### src/rtl/mem_port_arbiter.sv
// Single-port RAM arbiter between instruction fetch and the load/store path.
// Zero-cycle grant, one outstanding read with fixed-latency in-order return, fetch starvation guard.
module mem_port_arbiter #(
    parameter int ADDR_W        = 32,
    parameter int RAM_LATENCY   = 1,
    parameter int LS_STREAK_MAX = 4
) (
    input  logic              clk,
    input  logic              reset,
    input  logic              if_req,
    input  logic [ADDR_W-1:0] if_addr,
    output logic              if_gnt,
    output logic              if_rvalid,
    output logic [31:0]       if_rdata,
    input  logic              ls_req,
    input  logic              ls_op,
    input  logic [ADDR_W-1:0] ls_addr,
    input  logic [31:0]       ls_wdata,
    input  logic [3:0]        ls_be,
    output logic              ls_gnt,
    output logic              ls_rvalid,
    output logic [31:0]       ls_rdata,
    output logic              ram_en,
    output logic              ram_we,
    output logic [ADDR_W-3:0] ram_addr,
    output logic [31:0]       ram_wdata,
    output logic [3:0]        ram_be,
    input  logic [31:0]       ram_rdata
);
    typedef enum logic { MEM_LOAD = 1'b0, MEM_STORE = 1'b1 } mem_op_e;
    typedef enum logic { OWNER_IF = 1'b0, OWNER_LS = 1'b1 } owner_e;

    logic       rd_pending, rd_pending_nxt;
    owner_e     rd_owner, rd_owner_nxt;
    logic [2:0] lat_cnt, lat_cnt_nxt;
    logic [3:0] streak, streak_nxt;
    logic       can_issue, rd_return, grant_if, grant_ls, new_read;
    logic       unused_addr_lsbs;

    assign unused_addr_lsbs = ^{if_addr[1:0], ls_addr[1:0]};

    // Handshake: a requester raises req and holds its inputs stable until gnt; the
    // transfer happens in the gnt cycle. rvalid is a one-cycle pulse without back-pressure.
    always_comb begin
        rd_return = !reset && rd_pending && (lat_cnt == 3'd1);
        can_issue = !reset && (!rd_pending || (lat_cnt == 3'd1));
        grant_ls  = can_issue && ls_req && (!if_req || (streak < 4'(LS_STREAK_MAX)));
        grant_if  = can_issue && if_req && !grant_ls;
        new_read  = grant_if || (grant_ls && (ls_op == MEM_LOAD));
    end

    always_comb begin
        if_gnt    = grant_if;
        ls_gnt    = grant_ls;
        ram_en    = grant_if || grant_ls;
        ram_we    = 1'b0;
        ram_addr  = '0;
        ram_wdata = '0;
        ram_be    = '0;
        if (grant_ls) begin
            ram_we    = ls_op;
            ram_addr  = ls_addr[ADDR_W-1:2];
            ram_wdata = ls_wdata;
            ram_be    = (ls_op == MEM_STORE) ? ls_be : 4'b1111;
        end else if (grant_if) begin
            ram_addr  = if_addr[ADDR_W-1:2];
            ram_be    = 4'b1111;
        end
        if_rvalid = rd_return && (rd_owner == OWNER_IF);
        ls_rvalid = rd_return && (rd_owner == OWNER_LS);
        if_rdata  = if_rvalid ? ram_rdata : '0;
        ls_rdata  = ls_rvalid ? ram_rdata : '0;
    end

    // A read granted in the return cycle takes over the pending slot directly.
    always_comb begin
        rd_pending_nxt = rd_pending;
        rd_owner_nxt   = rd_owner;
        lat_cnt_nxt    = lat_cnt;
        streak_nxt     = streak;
        if (new_read) begin
            rd_pending_nxt = 1'b1;
            lat_cnt_nxt    = 3'(RAM_LATENCY);
            rd_owner_nxt   = grant_ls ? OWNER_LS : OWNER_IF;
        end else if (rd_pending) begin
            lat_cnt_nxt = lat_cnt - 3'd1;
            if (lat_cnt == 3'd1) begin
                rd_pending_nxt = 1'b0;
            end
        end
        if (!if_req || grant_if) begin
            streak_nxt = '0;
        end else if (grant_ls && (streak < 4'(LS_STREAK_MAX))) begin
            streak_nxt = streak + 4'd1;
        end
    end

    always_ff @(posedge clk) begin
        if (reset) begin
            rd_pending <= 1'b0;
            rd_owner   <= OWNER_IF;
            lat_cnt    <= '0;
            streak     <= '0;
        end else begin
            rd_pending <= rd_pending_nxt;
            rd_owner   <= rd_owner_nxt;
            lat_cnt    <= lat_cnt_nxt;
            streak     <= streak_nxt;
        end
    end
endmodule

### config.mk
export PLATFORM = asap7
export DESIGN_NAME = mem_port_arbiter
export DESIGN_NICKNAME = d
export VERILOG_FILES = /design/src/rtl/mem_port_arbiter.sv
export SDC_FILE = /design/constraint.sdc
export NUM_CORES = 1
export LEC_CHECK = 0
export ABC_AREA = 1
export BUFFER_PORTS_ARGS = -buffer_cell BUFx2_ASAP7_75t_R
export CORE_MARGIN = 1.2
export CORE_UTILIZATION = 38
export CORNER = BC
export DETAILED_ROUTE_END_ITERATION = 12
export PLACE_DENSITY = 0.88
export SYNTH_ARGS = -nofsm -noshare
export SYNTH_HDL_FRONTEND = slang
export SYNTH_SLANG_ARGS = --single-unit
### constraint.sdc
# times in ps, capacitances in fF
create_clock -name clk -period 320 [get_ports clk]
set_input_delay 64 -clock clk [delete_from_list [all_inputs] [get_ports clk]]
set_output_delay 64 -clock clk [all_outputs]
set_load 5 [all_outputs]
Yosys cells after proc, flatten, opt, wreduce, memory -nomap -nowiden
Cells that the tools add are included.
{"block": "totals", "reg_bits": 9, "in_bits": 137, "output_inout_bits": 136, "word_cells": 49}
{"block": "op_classes", "add_sub_neg": 2, "magnitude_cmp": 1, "n_eq_ne": 1, "n_mux": 15, "bitwise": 2, "n_reduce_logical": 23}
{"cell": "32-bit two-way mux", "count": 3}
{"cell": "30-bit two-way mux", "count": 2}
{"cell": "4-bit two-way mux", "count": 3}
{"cell": "1-bit logical AND", "count": 11}
{"cell": "1-bit two-way mux", "count": 7}
{"cell": "1-bit logical OR", "count": 5}
{"cell": "4-bit by 1-bit adder with 4-bit output (second input constant)", "count": 1}
{"cell": "1-bit logical NOT", "count": 4}
{"cell": "4-bit by 3-bit < comparator with 1-bit output (second input constant)", "count": 1}
{"cell": "2-bit OR reduction", "count": 2}
{"cell": "3-bit by 1-bit equality test with 1-bit output (second input constant)", "count": 1}
{"cell": "3-bit by 1-bit subtractor with 3-bit output (second input constant)", "count": 1}
{"cell": "1-bit NOT", "count": 2}
{"cell": "2-bit nonzero test", "count": 1}

Depth between registers and ports, before layout
Gate-level depths: netlist of the first run.
{"block": "logic_depth", "ltp_word": 9, "depth_mapped": 7, "mapped_depth_nobuf": 6}

Worst setup path after synthesis of the first run
No wires, ideal clock.
{"block": "synth_timing", "path_kind": "input-to-output", "from": "input reset", "to": "output ram_addr[10]", "arrival_ps": 201.3, "required_time_ps": 256.0, "path_slack_ps": 54.7, "cell_stages": 7, "path_cell_list": "BUFx3 -> INVx1 -> NAND2x2 -> NOR2x1 -> NAND2x2 -> BUFx6f -> OAI22x1"}
{"block": "synth_between", "elab_chain_cells": 8, "word_cells_on_any_way": 9, "classes_between": "2 x mux; 7 x reduce/logical"}
{"item": "from (decl)", "line_no": "9", "rtl": "input logic reset,"}
{"item": "1-bit logical NOT *", "line_no": "46", "rtl": "can_issue = !reset && (!rd_pending || (lat_cnt == 3'd1));"}
{"item": "1-bit logical AND *", "line_no": "46"}
{"item": "1-bit logical AND (2 in a row)", "line_no": "47", "rtl": "grant_ls = can_issue && ls_req && (!if_req || (streak < 4'(LS_STREAK_MAX)));"}
{"item": "1-bit logical NOT", "line_no": "48", "rtl": "grant_if = can_issue && if_req && !grant_ls;"}
{"item": "1-bit logical AND", "line_no": "48"}
{"item": "30-bit two-way mux", "line_no": "65", "rtl": "end else if (grant_if) begin"}
{"item": "30-bit two-way mux *", "line_no": "60", "rtl": "if (grant_ls) begin"}
{"item": "to (decl)", "line_no": "25", "rtl": "output logic [ADDR_W-3:0] ram_addr,"}
Every way passes the cells marked *; elsewhere a longest branch is shown, timed or not.

Worst setup path in the final report of the first run
{"block": "layout_timing", "from": "register rd_pending", "to": "output ram_addr[11]"}
{"block": "layout_between", "elab_chain_cells": 9, "word_cells_on_any_way": 10, "classes_between": "2 x mux; 8 x reduce/logical"}
{"item": "from (decl)", "line_no": "33", "rtl": "logic rd_pending, rd_pending_nxt;"}
{"item": "from (signal assigned)", "line_no": "105", "rtl": "rd_pending <= rd_pending_nxt;"}
{"item": "1-bit logical NOT *", "line_no": "46"}
{"item": "1-bit logical OR *", "line_no": "46"}
{"item": "1-bit logical AND *", "line_no": "46"}
{"item": "1-bit logical AND (2 in a row)", "line_no": "47"}
{"item": "1-bit logical NOT", "line_no": "48"}
{"item": "1-bit logical AND", "line_no": "48"}
{"item": "30-bit two-way mux", "line_no": "65"}
{"item": "30-bit two-way mux *", "line_no": "60"}
Marks and branches as above.

==> summary.md, run 1 <==
| Metric | Value |
|---|---|
| Share of cells above drive strength 1 | `50.4%` |
| Postcts setup bufs | `0` |
| RSZ-0062 raised after global routing | `no` |
| Post-Syn Nets | `approximately 450` |
| Clock Skew | `1.34 ps` |
| Switching Share | `46.0%` |
| Critical setup path kind | `reg -> out` |
| Setup TNS | `0 ps` |
| Asr flop ratio synth | `0%` |
| Yosys cell types | `19` |
| Area growth syn-to-layout | `75.2%` |
| Reg clk slew, reported paths | `between 10 and 15 ps` |
| GR Layer Usage M3 | `19.7%` |
| Status | `completed` |
| Post-cts gate resize count | `0` |
| Minimum clock period after layout | `308 ps` |
| H-tree levels | `1` |
| Final Max Slew Viols | `0` |
| Largest net degree at the start of global routing | `35` |
| Post-CTS Hold Buffers | `0` |
| Final Cycle Share | `96.2%` |
| Total gr overflow | `0` |
| Dominant cell type by area after synthesis | `NOR2x1` |
| Count leader, synth | `INVx1` |
| Syn_area_per_cell | `0.0891 µm²` |
| Drt wl/cell | `roughly 1.8 µm` |
| Antenna-violating nets left | `0` |
| Clock Sinks | `9` |
| Via count of the first global-routing pass | `3563` |
| Post-synthesis sequential area ratio | `9.35%` |
| GRT Max-Usage Layer | `M3` |
| Clock Latency Late Sink | `29 ps` |
| DRT Wirelength | `1.14 mm` |
| Setup crit end kind | `primary output` |
| Drt initial violations | `79` |
| PD cells | `5920 nW/µm²` |
| Post-Syn Area | `between 20 and 30 µm²` |
| Leak pwr | `28.2 nW` |
| Top cell type's share of synthesized area | `21.8%` |
| Sequential power share | `17.1%` |
| Worst EP arrival | `244 ps` |
| Largest cells by area after synthesis | `NOR2x1, INVx1, OAI22x1` |
| M2 GRT Util | `19.4%` |
| Gpl congestion | `0.601` |
| Total iterations of the first detailed-routing run | `3` |
| TritonCTS clock tree | `built` |
| Register-to-register setup slack | `131 ps` |
| Via density | `roughly 5.6` |
| Yosys warning count | `1` |
| Clock Tree Root | `BUFx2` |
| Main synth FF type | `DFFHQNx1` |
| Max cap viols | `0` |
| Worst Path Max Fanout | `13` |
| Mapped Cells | `315` |
| Hold path depth | `1` |
| M4 GRT Util | `10.2%` |
| Maximum clock path buffer count | `2` |
| Hold Vio Cnt, Final | `0` |
| IO Pins | `about 270` |
| Hold Crit Class | `reg -> reg` |
| First-pass GRT wire length | `1.73 mm` |
| Adder-cell share of the synthesized area | `0%` |
| Setup violators final | `0` |
| Row count | `31` |
| DPL Wire Length | `1.05 mm` |
| Diodes inserted | `0` |
| R2R depth | `6` |
| Compound-Gate Fraction of Synth Area | `a little under a quarter` |
| Total number of vias | `between 3000 and 4000` |
| Clock share of power | `17.4%` |
| Largest family of logic cells by synthesized area | `simple AND/OR/NAND/NOR gates` |
| Sw power | `between 0.1 and 0.15 mW` |
| Peak supply drop | `1.57 mV` |
| Num CTS Buffers | `3` |
| Combinational power share | `roughly two thirds` |
| CP Launch Type | `flop` |
| Req. time, crit path | `between 200 and 300 ps` |
| Die width | `11.0 µm` |
| Internal | `between 0.15 and 0.2 mW` |
| Nets | `roughly 710` |
| Die height | `~11 µm` |
| Core box area | `71.4 µm²` |
| XOR/XNOR Fraction of Synth Area | `2.86%` |
| Die area | `121 µm²` |
| Synthesized flop and latch total | `9` |
| Tot GR Track Use | `11.0%` |
| Max-slew headroom | `~78%` |
| Hold WS | `37.9 ps` |
| Fmax | `3250 MHz` |
| Worst-margin pin slew | `71.6 ps` |
| Synth cell count leaders | `INVx1, NOR2x1, AND3x1` |
| Simple-gate area share of the yosys netlist | `between 40% and 50%` |
| DRC Markers | `0` |
| Initial Util | `39.3%` |
| Port Buffers | `268` |
## worst paths after layout
kind         startpoint           end
max          rd_pending  ram_addr[11]
min           streak[3]     streak[3]
max reg2reg   streak[2]    rd_pending
min reg2reg   streak[3]     streak[3]
## worst max-delay path: stages (launching register included)
cell	delay, ps
DFFHQNx1	46
INVx1	21
OAI21x1	21
NAND2x2	21
NOR2x1	15
NAND2x2	25
BUFx6f	25
OAI22x1	12
BUFx2	22
## registers in the layout, summed over array words and instances (netlist names)
register	flops
streak	4
lat_cnt	3
rd_owner	1
rd_pending	1
## layout make-up
cell class,instances,area (µm²)
multi-input cells,178,19.0
repair buffers,277,20.6
flip-flops and latches,9,2.62
well taps,62,1.81
inverters,107,4.71
fillers,384,22.2
clock buffers,4,0.452
## metrics by stage
step / instance area (µm²) / setup WS (ps) / cells / utilization [%] / power, mW
finish: 49.2 / 12.2 / 637 / 68.8 / 0.291
CTS: 49.2 / 12.2 / 637 / 68.8 / 0.292
floorplan: 28.1 / 54.7 / 315 / - / 0.174
global route: 49.2 / 1.03 / 637 / 68.8 / 0.300
detailed placement: 48.7 / 36.3 / 633 / 68.2 / 0.242
global placement: 48.7 / 37.8 / 633 / 68.2 / 0.240
## placed cells by master, fill, tap and decap left out, drive strengths merged, types with 3 or more instances in the layout
master	count
NOR2	71
INV	107
OAI21	10
DFFHQN	9
OAI22	30
AND3	32
BUF	281
XOR2	3
NAND3	6
NAND2	12
AOI21	9
## logic make-up after synthesis
group                  Yosys count
flip-flops                       9
XOR/XNOR                         5
AND/OR/NAND/NOR                124
AO/OA/AOI/OAI                   49
buffers and inverters          128
## power groups by stage
| stage | Combinational (mW) | Sequential (mW) | Clock (mW) |
|---|---|---|---|
| floorplan | 0.123 | 0.0510 | 0 |
| global placement | 0.189 | 0.0512 | 0 |
| detailed placement | 0.191 | 0.0514 | 0 |
| CTS | 0.192 | 0.0499 | 0.0504 |
| global route | 0.198 | 0.0501 | 0.0519 |
| finish | 0.191 | 0.0499 | 0.0505 |
## metal layers
metal  vias up  wire length (µm)
M7           -                 0
M6           0                 0
M5           0               105
M4         127               237
M3         357               462
M2        1625               329
M1        1458                 -
(Power assumes the default switching activity.)
==> inputs of run 2 (changes only) <==
- CELL_PAD_IN_SITES_DETAIL_PLACEMENT: not set -> 0
- CELL_PAD_IN_SITES_GLOBAL_PLACEMENT: not set -> 1
- CORE_UTILIZATION: 38 -> 23
- PLACE_DENSITY: 0.88 -> not set
- PLACE_DENSITY_LB_ADDON: not set -> 0.1
==> run 2 against run 1 <==
Net effect: sequential cell count unchanged; cell count increased by 3.0%; via count decreased by 3.1%; largest cell class unchanged; die area increased by 50%.
==> summary.md, run 2 (synthesis gave the netlist of run 1 again) <==
| Metric | Value |
|---|---|
| Req. time, crit path | `256 ps` |
| CP cell instances | `INVx1, OAI21x1, NAND2x2, NOR2x1, NAND2x2, BUFx3, OAI22x1, BUFx2` |
| Crit-path most repeated cell | `NAND2x2` |
| Setup crit end kind | `primary output` |
| Die width | `approximately 13 µm` |
| Hold path depth | `1` |
| R2r startpoint | `streak[2]` |
| Final Cycle Share | `95.8%` |
| Setup violators final | `0` |
| Total gr overflow | `0` |
| CP Launch Type | `flop` |
| Hold Vio Cnt, Final | `0` |
| Reg clk slew, reported paths | `11 ps` |
| Initial Util | `23.7%` |
| DPL Wire Length | `1.00 mm` |
| Worst-margin pin slew | `69.2 ps` |
| Routed wl M4 | `146 µm` |
| Minimum clock period after layout | `307 ps` |
| Area growth syn-to-layout | `76.9%` |
| Via count of the first global-routing pass | `approximately 3500` |
| Clock Sinks | `9` |
| Final Core Density | `41.9%` |
| First-pass GRT wire length | `1.66 mm` |
| Diodes inserted | `0` |
| Post-CTS Hold Buffers | `0` |
| Most common cell after layout, fill and taps aside | `BUFx2` |
| Worst Path Max Fanout | `13` |
| Hold Crit Class | `reg -> reg` |
| Worst path bufs/invs | `3` |
| Port Buffers | `around 270` |
| Via density | `5.27` |
| Gpl congestion | `0.537` |
| Setup TNS | `0 ps` |
| Clock Skew | `1.12 ps` |
| Max FFs per register | `4` |
| Clock Latency Late Sink | `35 ps` |
| Total iterations of the first detailed-routing run | `3` |
| Share of cells above drive strength 1 | `50.5%` |
| Core box area | `118 µm²` |
| Clock Tree Root | `BUFx4` |
| WP depth | `8` |
| DRT Wirelength | `1.11 mm` |
| Power Total | `0.282 mW` |
| Tot GR Track Use | `7.06%` |
| Nets | `714` |
| Max cap viols | `0` |
| CP Launch Point | `rd_pending` |
| DRC Markers | `0` |
| TritonCTS clock tree | `built` |
| Most frequent cells in the layout | `BUFx2, INVx1, NOR2x1` |
| M2 wire length | `343 µm` |
| IO Pins | `roughly 270` |
| Fmax | `3260 MHz` |
| Biggest regs | `streak x4, lat_cnt x3` |
| Top reg by flops | `streak` |
| Max-slew headroom | `between 70% and 80%` |
| Register-to-register setup slack | `125 ps` |
| Worst hold endpoint | `streak[3]` |
| Final Max Slew Viols | `0` |
| Antenna-violating nets left | `0` |
| Row count | `40` |
| RSZ-0062 raised after global routing | `no` |
| PD cells | `5680 nW/µm²` |
| Status | `completed` |
| M3 WL post-DR | `~470 µm` |
| Capturing point of the worst reg2reg path | `lat_cnt[0]` |
| Hold path startpoint | `streak[3]` |
| Num CTS Buffers | `3` |
| H-tree levels | `1` |
| Largest net degree at the start of global routing | `35` |
| Peak supply drop | `approximately 1.8 mV` |
| Drt wl/cell | `1.69 µm` |
| Critical Path Max Stage Delay | `about 45 ps` |
| Postcts setup bufs | `0` |
| Critical setup path kind | `reg -> out` |
| Drt initial violations | `40` |
| Post-cts gate resize count | `0` |
| Hold WS | `around 39 ps` |
| Total number of vias | `3458` |
| CP max-delay cell | `DFFHQNx1` |
| Die area | `181 µm²` |
| Leak pwr | `28.2 nW` |
| Die height | `13.4 µm` |
| Critical path's top delay family | `buffers and inverters` |
| Worst EP arrival | `243 ps` |
| Maximum clock path buffer count | `2` |
| R2R depth | `6` |
-- run 2: cell types whose count changed in the layout (fill, tap and decap cells not counted) --
cell    previous run  this run
BUFx2            271       269
BUFx12             1         0
BUFx6f             5         4
BUFx4              0         3
BUFx3              4         6
-- run 2: routing by layer --
metal / share of wire [%] / vias to the layer above / global-route usage [%]
M2: 31 / 1525 / 12.4
M6: 0 / 0 / 0
M3: 42 / 300 / 13.5
M5: 13 / 0 / 4.41
M4: 13 / 173 / 4.68
M7: 0 / - / 0
M1: - / 1460 / -
-- run 2: power breakdown --
part / total (mW) / switching (mW) / internal, mW
logic: 0.189 / 0.112 / 0.0772
registers: 0.0501 / 0.00354 / 0.0466
clock network: 0.0425 / 0.0162 / 0.0263
total: 0.282 / 0.132 / 0.150
-- run 2: worst max path at each step --
| stage | to | slack, ps |
|---|---|---|
| after floorplan | ram_addr[10] | 55 |
| after global placement | ram_addr[7] | 30 |
| after detailed placement | ram_addr[29] | 29 |
| after CTS | ram_addr[6] | 15 |
| after global routing | ram_addr[8] | 5 |
| final | ram_addr[6] | 13 |
-- run 2: cell type report --
cell class	instances	area, µm²
timing repair buffer	278	20.6
clock buffer	4	0.379
multi-input combinational	178	19.0
sequential	9	2.62
inverter	107	4.71
tap	80	2.33
fill	703	68.7
-- run 2: stage by stage --
step	instance area [µm²]	worst slack (ps)	instances
6_report	49.6	13.5	656
5_1_grt	49.6	4.53	656
4_1_cts	49.6	15.1	656
3_5_place_dp	49.3	29.3	652
3_3_place_gp	49.3	30.2	652
2_1_floorplan	28.1	54.7	315
